$ cat src/rtl/ro_freq_meter.sv
// Ring-oscillator frequency meter: enables the oscillator, synchronizes its tap and
// counts rising edges over a fixed window of GATE_CYCLES clk cycles.
module ro_freq_meter #(
  parameter int CNT_W         = 16,
  parameter int GATE_CYCLES   = 256,
  parameter int SETTLE_CYCLES = 8
) (
  input  logic             clk,
  input  logic             rst_n,
  input  logic             start,
  input  logic             abort,
  input  logic             ro_in,
  output logic             ro_en,
  output logic             busy,
  output logic             valid,
  output logic             overflow,
  output logic [CNT_W-1:0] count_out
);

  localparam int TMAX = (GATE_CYCLES > SETTLE_CYCLES) ? GATE_CYCLES : SETTLE_CYCLES;
  localparam int TW   = $clog2(TMAX + 1);

  typedef enum logic [1:0] {IDLE, ARM, COUNT, DONE} state_e;

  state_e           state_q, state_d;
  logic [TW-1:0]    timer_q, timer_d;
  logic [CNT_W-1:0] edge_cnt_q, edge_cnt_d;
  logic             ovf_q, ovf_d;
  logic [CNT_W-1:0] count_out_q, count_out_d;
  logic             overflow_q, overflow_d;
  logic             valid_q, valid_d;
  logic [2:0]       sync_q, sync_d;
  logic             rise;

  // sync_q[0]=s1, [1]=s2, [2]=s3; rise is independent of state
  assign sync_d = {sync_q[1:0], ro_in};
  assign rise   = sync_q[1] & ~sync_q[2];

  always_comb begin
    state_d     = state_q;
    timer_d     = timer_q;
    edge_cnt_d  = edge_cnt_q;
    ovf_d       = ovf_q;
    count_out_d = count_out_q;
    overflow_d  = overflow_q;
    valid_d     = 1'b0;
    case (state_q)
      IDLE: begin
        if (start) begin
          state_d    = ARM;
          timer_d    = TW'(SETTLE_CYCLES - 1);
          edge_cnt_d = '0;
          ovf_d      = 1'b0;
        end
      end
      ARM: begin
        if (abort) begin
          state_d = IDLE;
        end else if (timer_q == '0) begin
          state_d = COUNT;
          timer_d = TW'(GATE_CYCLES - 1);
        end else begin
          timer_d = timer_q - TW'(1);
        end
      end
      COUNT: begin
        if (abort) begin
          state_d = IDLE;
        end else begin
          // saturate instead of wrapping; a lost edge is flagged as overflow
          if (rise) begin
            if (&edge_cnt_q) ovf_d = 1'b1;
            else             edge_cnt_d = edge_cnt_q + CNT_W'(1);
          end
          if (timer_q == '0) state_d = DONE;
          else               timer_d = timer_q - TW'(1);
        end
      end
      DONE: begin
        count_out_d = edge_cnt_q;
        overflow_d  = ovf_q;
        valid_d     = 1'b1;
        state_d     = IDLE;
      end
      default: state_d = IDLE;
    endcase
  end

  always_ff @(posedge clk or negedge rst_n) begin
    if (!rst_n) begin
      state_q     <= IDLE;
      timer_q     <= '0;
      edge_cnt_q  <= '0;
      ovf_q       <= 1'b0;
      count_out_q <= '0;
      overflow_q  <= 1'b0;
      valid_q     <= 1'b0;
      sync_q      <= '0;
    end else begin
      state_q     <= state_d;
      timer_q     <= timer_d;
      edge_cnt_q  <= edge_cnt_d;
      ovf_q       <= ovf_d;
      count_out_q <= count_out_d;
      overflow_q  <= overflow_d;
      valid_q     <= valid_d;
      sync_q      <= sync_d;
    end
  end

  assign ro_en     = (state_q == ARM) || (state_q == COUNT);
  assign busy      = (state_q != IDLE);
  assign valid     = valid_q;
  assign overflow  = overflow_q;
  assign count_out = count_out_q;

endmodule

$ cat config.mk
export PLATFORM = ihp-sg13g2
export DESIGN_NAME = ro_freq_meter
export DESIGN_NICKNAME = d
export VERILOG_FILES = /design/src/rtl/ro_freq_meter.sv
export SDC_FILE = /design/constraint.sdc
export NUM_CORES = 1
export LEC_CHECK = 0
export BUFFER_PORTS_ARGS = -buffer_cell sg13g2_buf_2
export CORE_ASPECT_RATIO = 1.25
export CORE_MARGIN = 22
export CORE_UTILIZATION = 52
export DETAILED_ROUTE_END_ITERATION = 6
export HOLD_SLACK_MARGIN = 0.12
export PLACE_DENSITY = 0.77
export SETUP_SLACK_MARGIN = 0.2
export SYNTH_ARGS = -nofsm -noshare
export SYNTH_HDL_FRONTEND = slang
export SYNTH_SLANG_ARGS = --single-unit
$ cat constraint.sdc
create_clock -name clk -period 1.24 [get_ports clk]
set_clock_uncertainty 0.2 [all_clocks]
set_input_delay 0 -clock clk [delete_from_list [all_inputs] [get_ports clk]]
set_output_delay 0 -clock clk [all_outputs]
set_load 0.01 [all_outputs]
==> run summary, run 1 <==
status: complete, but fails checks
failing checks: negative setup slack
VDD IR max: 10780 uV
vias in the first global route: 2235
die area: 0.01814 mm^2
RSZ-0062 raised after global routing: yes
initial antenna violation count: 0
Mapped Cells: 244
Worst EP required: 1.15 ns
path type of the worst setup path: in -> reg
PwrDens: 563.4 mW/mm^2
DP Area: 0.005060 mm^2
max cap viols: 0
top_reg_cell synth: dfrbpq_1
max-slew violations: 0
crit-path max FO: 6
Clock Tree Buf Depth: 2
post-DP HPWL: 5875 um
clk slew on worst S/H paths: 0.05 ns
Core Footprint: 0.007925 mm^2
clk sink count: 49
final wirelength: 8683 um
CTS Buf Count: 9
Ys Warns: 1
fin crit period: 1.330 ns
Hold Crit Class: reg -> reg
max-fanout violation count: 0
Avg Synthesized Cell Area: 17.45 um^2
Setup-failing EPs final: 23
floorplan row count: 26
htree depth: 3
Top Ports: 25
1st-iter DRT viols: 129
proportion of synthesized area in mux cells: 3.409%
antenna diode count: 0
syn nets: 249
main combinational cell family by area after synthesis: simple AND/OR/NAND/NOR gates
ranking of synthesized cells by area: dfrbpq_1 56%, o21ai_1 9.6%, mux2_1 3.4%
register area: 0.002419 mm^2
vias per cell: 6.043
Synth Cell Area: 0.004258 mm^2
Achievable Freq: 751.7 MHz
XOR/XNOR Fraction of Synth Area: 0.3409%
pre-CTS worst setup slack: -0.06172 ns
post-synthesis cell type count: 32
first-pass GRT wire length: 13300 um
layout cell share with drive strength beyond 1: 24.04%
area occupied by multi-input gates: 0.001747 mm^2
Final Hold Fails: 0
Worst Tran Pin Value: 0.2494 ns
TritonRoute pass-1 iters: 4
largest area contributor in the netlist: dfrbpq_1
CTS tree: built
register area share after synthesis: 56.37%
Skew-Pair Late Insertion Delay: 0.23 ns
Crit. End Element: flop
chip width: 124.9 um
final core utilization: 74.20%
Tapcell Cnt: 0
Filler Cell Count: 356
Worst Path Arrival: 1.24 ns
Pleak: 169.1 nW
synthesis-to-finish area growth: 38.09%
DRT antenna net count: 0
number of port buffers: 24
complex-gate fraction of the synthesized area: 16.53%
post-synth top area share: 56.37%
Slew HR: 90.06%
DR WL/cell: 22.21 um
Routability Congestion: 0.4788
Initial Utilization: 53.73%
Final nets: 391
largest net degree at the start of global routing: 9
via count: 2363
Setup WS post-layout: -0.09031 ns
post-synthesis simple-gate area fraction: 18.58%
CTS root buf: buf_4
final instance area: 0.005880 mm^2
GRT overflow: 0
fin crit share: 107.3%
worst hold margin: 0.1204 ns
Die Span Y: 145.2 um
FF+latch count, synth: 49
Synth top cells by count: 49 x dfrbpq_1, 45 x o21ai_1, 20 x nand2_1
# DRC: 0
dominant cell by count in the synthesized netlist: dfrbpq_1
GRT Total Usage: 6.431%
startpoint class of the critical path: primary input
[layout make-up]
class / instances / area share [%]
clock buffers: 9 / 2.222
multi-input cells: 167 / 29.71
repair buffers: 140 / 24.44
clock inverters: 7 / 0.6479
inverters: 19 / 1.851
flip-flops and latches: 49 / 41.13
[layer usage]
layer | GRT usage (%) | routed length (um)
Metal2 | 18.56 | 5100
Metal3 | 7.951 | 3004
Metal4 | 0.6162 | 573
Metal5 | 0 | 4
[worst paths after layout]
path	end	cells past startpoint	from	slack [ns]
worst max-delay path	edge_cnt_q[14]	9	abort	-0.09
worst min-delay path	overflow	1	ovf_q	0.12
worst max register to register	edge_cnt_q[8]	7	edge_cnt_q[6]	-0.07
worst min register to register	overflow	1	ovf_q	0.12
max in group asynchronous	count_out[15]	4	rst_n	0.28
min in group asynchronous	timer_q[8]	2	rst_n	0.17
[worst max-delay path, stage by stage]
cell and delay (ns):
buf_2 0.06, dlygate4sd3_1 0.45, nor2_1 0.08, nand3_1 0.09, buf_4 0.11, buf_4 0.09
or4_1 0.20, and2_1 0.08, o21ai_1 0.07
[state kept, by name, indices dropped and copies added, names as in the netlist]
| signal | cells |
|---|---|
| count_out | 16 |
| edge_cnt_q | 16 |
| overflow | 1 |
| ovf_q | 1 |
| state_q | 2 |
| sync_q | 3 |
| timer_q | 9 |
| valid | 1 |
[layout by cell type, fill, tap and decap left out]
| cell type | Yosys | routed |
|---|---|---|
| a21o_1 | 5 | 4 |
| a21o_2 | 1 | 2 |
| a21oi_1 | 10 | 7 |
| a21oi_2 | 1 | 4 |
| a221oi_1 | 1 | 1 |
| a22oi_1 | 9 | 9 |
| and2_1 | 4 | 4 |
| and3_1 | 1 | 1 |
| buf_1 | 4 | 69 |
| buf_2 | 2 | 39 |
| buf_4 | 2 | 12 |
| buf_8 | 1 | 9 |
| dfrbpq_1 | 49 | 39 |
| dfrbpq_2 | 0 | 10 |
| dlygate4sd3_1 | 0 | 20 |
| inv_1 | 19 | 25 |
| inv_4 | 0 | 1 |
| mux2_1 | 8 | 8 |
| nand2_1 | 20 | 18 |
| nand2_2 | 1 | 3 |
| nand2b_1 | 5 | 5 |
| nand3_1 | 8 | 8 |
| nand3b_1 | 1 | 1 |
| nand4_1 | 5 | 5 |
| nor2_1 | 17 | 13 |
| nor2_2 | 0 | 4 |
| nor2b_2 | 0 | 1 |
| nor3_1 | 6 | 4 |
| nor3_2 | 2 | 4 |
| nor4_1 | 6 | 3 |
| nor4_2 | 1 | 4 |
| o21ai_1 | 45 | 45 |
| or2_1 | 3 | 3 |
| or3_1 | 3 | 2 |
| or3_2 | 0 | 1 |
| or4_1 | 2 | 2 |
| xnor2_1 | 1 | 1 |
[per-stage QoR]
step	TNS, ns	instances	power [W]
global route	-2.725	391	0.003419
CTS	-0.3213	379	0.003265
floorplan	-0.6017	244	0.002442
detailed placement	-0.3186	332	0.002585
finish	-0.9309	391	0.003313
global placement	-0.01910	332	0.002570
[where the power goes]
| group | internal (W) | switching (W) |
|---|---|---|
| clock network | 0.000284 | 0.000342 |
| logic | 0.000223 | 0.000224 |
| registers | 0.00220 | 0.0000369 |
[kinds of logic (layout without fill, tap and decap cells)]
logic type                after synthesis  after routing
AOI/OAI and AO/OA                      72             72
and+or+nand+nor                        86             86
DFF                                    49             49
xor gates and xnor gates                1              1
muxes                                   8              8
buffers and inverters                  28            175
[what timing repair did]
item,in CTS,in global routing
pin swaps,15,10
endpoints found under the setup margin,35,41
gates cloned,0,0
hold buffers,19,1
gates resized for setup,18,16
setup buffers,12,11
endpoints found under the hold margin,75,12
(Power assumes the default switching activity.)
==> run 2, diff against run 1 <==
clock period = 1.2 ns   (was 1.24 ns; I/O delays follow)
==> run summary, run 2 (synthesis results as in run 1) <==
status: complete, but fails checks
failing checks: negative setup slack
antenna diode count: 0
Metal4 Track Usage GR: 0.4108%
startpoint class of the critical path: flop
max-fanout violation count: 0
Worst Tran Pin Value: 0.2563 ns
via count: 2478
floorplan row count: 26
vias in the first global route: 2310
initial antenna violation count: 0
synthesis-to-finish area growth: 47.34%
Setup WS post-layout: -0.2137 ns
CTS root buf: buf_4
final instance area: 0.006274 mm^2
CTS Buf Count: 9
Worst EP required: 1.10 ns
GRT Total Usage: 6.665%
1st-iter DRT viols: 256
TritonRoute pass-1 iters: 4
CTS Hold Bufs: 16
Pwr Total: 0.003489 W
Crit. End Element: flop
Pleak: 160.6 nW
fin crit share: 117.8%
first-pass GRT wire length: 13960 um
clk sink count: 49
htree depth: 3
commonest non-fill, non-tap cell in the layout: buf_1
vias per cell: 6.134
number of port buffers: 24
busiest layer in global routing: Metal2
DP Area: 0.005127 mm^2
clk slew on worst S/H paths: 0.05 ns
reg-to-reg startpoint: edge_cnt_q[7]
GRT overflow: 0
placed instance count: 341
most frequent cells in the layout: 75 x buf_1, 45 x o21ai_1, 41 x dfrbpq_1, 39 x buf_2, 24 x inv_1
post-DP HPWL: 6213 um
max cap viols: 0
Initial Utilization: 53.73%
Routability Congestion: 0.4852
Metal4 WL post-DR: 691 um
Metal3 Usage GRT: 8.771%
Final nets: 404
fin crit period: 1.414 ns
path type of the worst setup path: reg -> reg
PwrDens: 556.2 mW/mm^2
Core Footprint: 0.007925 mm^2
Worst Path Arrival: 1.31 ns
DR WL/cell: 24.87 um
Die Span Y: 145.2 um
largest net degree at the start of global routing: 9
Achievable Freq: 707.4 MHz
Skew-Pair Late Insertion Delay: 0.24 ns
Setup-failing EPs final: 30
Cell Count, Final, Fillers Out: 404
RSZ-0062 raised after global routing: yes
Tapcell Cnt: 0
CTS tree: built
final wirelength: 10050 um
DRT antenna net count: 0
VDD IR max: 6104 uV
CP startpoint: edge_cnt_q[7]
HP Start: abort
Hold Crit Class: in -> reg
Slew HR: 89.78%
Final Hold Fails: 0
Top Ports: 25
layout cell share with drive strength beyond 1: 29.95%
# DRC: 0
Metal3 WL: 3458 um
WL Metal2: 5897 um
chip width: 124.9 um
max-slew violations: 0
crit-path max FO: 5
Clock Tree Buf Depth: 2
Metal2 GRT Util: 18.77%
die area: 0.01814 mm^2
-- run 2: metal layers --
metal   vias to the layer above  share of wire (%)
Metal5                        -                  0
Metal4                        0                6.9
Metal3                      106                 34
Metal2                     1144                 59
Metal1                     1228                  -
-- run 2: cell type report --
type                    count  area, um^2
clock buffers               9       130.6
clock inverters             7       38.10
flip-flops and latches     49        2415
repair buffers            153        1753
multi-input cells         167        1827
inverters                  19       110.7
fillers                   294        1651
-- run 2: repair_timing --
action                     CTS  global route
setup buffers               16            15
hold endpoints to repair    91            11
pin swaps                   29            23
gates resized for setup     28            46
setup endpoints to repair   45            39
-- run 2: final timing paths --
kind                             endpoint  slack, ns  cells past startpoint
setup / recovery           edge_cnt_q[14]      -0.21                      7
setup reg to reg           edge_cnt_q[14]      -0.21                      7
min in group asynchronous    count_out[9]       0.31                      3
max in group asynchronous      timer_q[1]       0.30                      3
hold reg to reg              count_out[6]       0.10                      2
hold / removal              edge_cnt_q[9]       0.07                      8
-- run 2: where the power goes --
part	total, W	internal (W)	switching (W)
Sequential	0.00230	0.00227	0.0000295
Combinational	0.000515	0.000255	0.000260
Clock	0.000670	0.000294	0.000375
-- run 2: critical path, stage by stage, from the launching register on --
cell,delay [ns]
dfrbpq_1,0.20
nand4_1,0.22
or3_1,0.22
buf_4,0.10
buf_1,0.11
nor3_2,0.09
o21ai_1,0.09
o21ai_1,0.07
-- run 2: metrics by stage --
step                      setup TNS [ns]  setup slack, ns  hold slack (ns)  utilization [%]
after floorplan                   -1.166          -0.1112          -0.1678                -
after global placement           -0.4754         -0.07358          -0.1091            64.70
after detailed placement          -1.136          -0.1142          -0.1075            64.70
after CTS                         -1.299          -0.1033          0.03610            73.42
after global routing              -5.380          -0.2909          0.09670            79.17
final                             -3.068          -0.2137          0.06951            79.17
==> run 3, diff against run 2 <==
CORE_ASPECT_RATIO = 1.75   (was 1.25)
==> run summary, run 3 (synthesis results as in run 1) <==
status: complete, but fails checks
failing checks: negative setup slack
Worst EP required: 1.11 ns
Hold Crit Class: reg -> reg
final core utilization: 77.44%
PwrDens: 552.2 mW/mm^2
# DRC: 0
clk sink count: 49
placed instance count: 344
Pleak: 162.8 nW
WL Metal2: 5514 um
DR WL/cell: 22.59 um
crit-path max FO: 7
Routability Congestion: 0.4892
max-slew violations: 0
Skew-Pair Late Insertion Delay: 0.23 ns
die area: 0.01840 mm^2
Metal4 WL post-DR: 590 um
GRT Total Usage: 7.255%
chip width: 112.4 um
GRT overflow: 0
post-DP HPWL: 6159 um
number of port buffers: 24
Crit. End Element: flop
1st-iter DRT viols: 178
Clock Tree Buf Depth: 2
antenna diode count: 0
Cell Count, Final, Fillers Out: 407
VDD IR max: 6250 uV
fin crit period: 1.366 ns
Top Ports: 25
HP Start: ovf_q
final wirelength: 9196 um
RSZ-0062 raised after global routing: yes
initial antenna violation count: 0
Reg2Reg Depth: 7
reg-to-reg critical path endpoint: timer_q[3]
WHS Endpoint: ovf_q
max-fanout violation count: 0
Final Hold Fails: 0
CTS Buf Count: 9
Metal3 WL: 3091 um
vias in the first global route: 2271
Achievable Freq: 731.8 MHz
htree depth: 3
DRT antenna net count: 0
layout cell share with drive strength beyond 1: 26.04%
Worst Path Arrival: 1.27 ns
startpoint class of the critical path: primary input
path type of the worst setup path: in -> reg
Setup-failing EPs final: 27
worst hold stages: 2
Final nets: 407
Initial Utilization: 53.32%
commonest non-fill, non-tap cell in the layout: buf_1
setup slack, reg-to-reg: -0.13 ns
most frequent cells in the layout: 83 x buf_1, 45 x o21ai_1, 37 x dfrbpq_1, 36 x buf_2, 25 x inv_1
floorplan row count: 31
Tapcell Cnt: 0
Setup WS post-layout: -0.1665 ns
via count: 2369
largest net degree at the start of global routing: 9
fin crit share: 113.9%
CTS tree: built
Core Footprint: 0.007987 mm^2
Worst Tran Pin Value: 0.2137 ns
Die Span Y: 163.7 um
top layer in use: Metal4
CTS root buf: buf_4
Slew HR: 91.48%
first-pass GRT wire length: 14390 um
clk slew on worst S/H paths: 0.05 ns
reg-to-reg startpoint: timer_q[1]
vias per cell: 5.821
TritonRoute pass-1 iters: 4
max cap viols: 0
synthesis-to-finish area growth: 45.25%
==> run 3: worst max path at each step <==
| stage | from | endpoint | slack, ns | cells past startpoint |
|---|---|---|---|---|
| 3_5_place_dp | edge_cnt_q[10] | edge_cnt_q[14] | -0.14 | 5 |
| 4_1_cts | edge_cnt_q[6] | edge_cnt_q[10] | -0.06 | 7 |
| 5_1_grt | abort | edge_cnt_q[10] | -0.20 | 9 |
| 6_report | abort | edge_cnt_q[10] | -0.17 | 9 |
| 3_3_place_gp | edge_cnt_q[10] | edge_cnt_q[14] | -0.05 | 5 |
| 2_1_floorplan | edge_cnt_q[0] | edge_cnt_q[6] | -0.11 | 6 |
==> run 3: timing repair <==
| action | CTS | global route |
|---|---|---|
| hold endpoints to repair | 84 | 12 |
| setup buffers | 21 | 7 |
| gates resized for setup | 27 | 28 |
| hold buffers | 18 | 1 |
| endpoints found under the setup margin | 41 | 47 |
| pin swaps | 18 | 10 |
==> run 3: critical path, stage by stage <==
cell,delay (ns)
buf_2,0.07
dlygate4sd3_1,0.45
nor2_1,0.09
nand3_1,0.11
buf_4,0.11
a21o_2,0.18
buf_8,0.10
a22oi_1,0.09
o21ai_1,0.09
==> run 3: layout make-up <==
cell class | count | area, um^2
inverters | 19 | 108.9
repair buffers | 156 | 1706
multi-input cells | 167 | 1780
fillers | 328 | 1802
clock buffers | 9 | 130.6
clock inverters | 7 | 38.10
flip-flops and latches | 49 | 2422
==> run 3: where the power goes <==
part / total, W / switching (W) / internal, W
clock: 0.000644 / 0.000350 / 0.000294
combinational: 0.000459 / 0.000236 / 0.000223
sequential: 0.00231 / 0.0000366 / 0.00228
total: 0.00342 / 0.000622 / 0.00279
==> run 3: per-stage QoR <==
| step | setup TNS [ns] | cell area, um^2 | worst slack (ns) | hold slack [ns] | total power [W] |
|---|---|---|---|---|---|
| after floorplan | -1.166 | 4318 | -0.1112 | -0.1678 | 0.002524 |
| after global placement | -0.2980 | 5118 | -0.05242 | -0.1082 | 0.002660 |
| after detailed placement | -1.381 | 5118 | -0.1363 | -0.1068 | 0.002666 |
| after CTS | -0.6636 | 5884 | -0.06195 | -0.2506 | 0.003366 |
| after global routing | -3.939 | 6185 | -0.1988 | 0.1171 | 0.003539 |
| final | -2.765 | 6185 | -0.1665 | 0.1031 | 0.003415 |
==> run 3: per-layer routing <==
layer / global-route usage [%] / up-vias
Metal1: - / 1225
Metal2: 22.33 / 1052
Metal3: 8.287 / 92
Metal4: 0.3726 / 0
Metal5: 0 / -
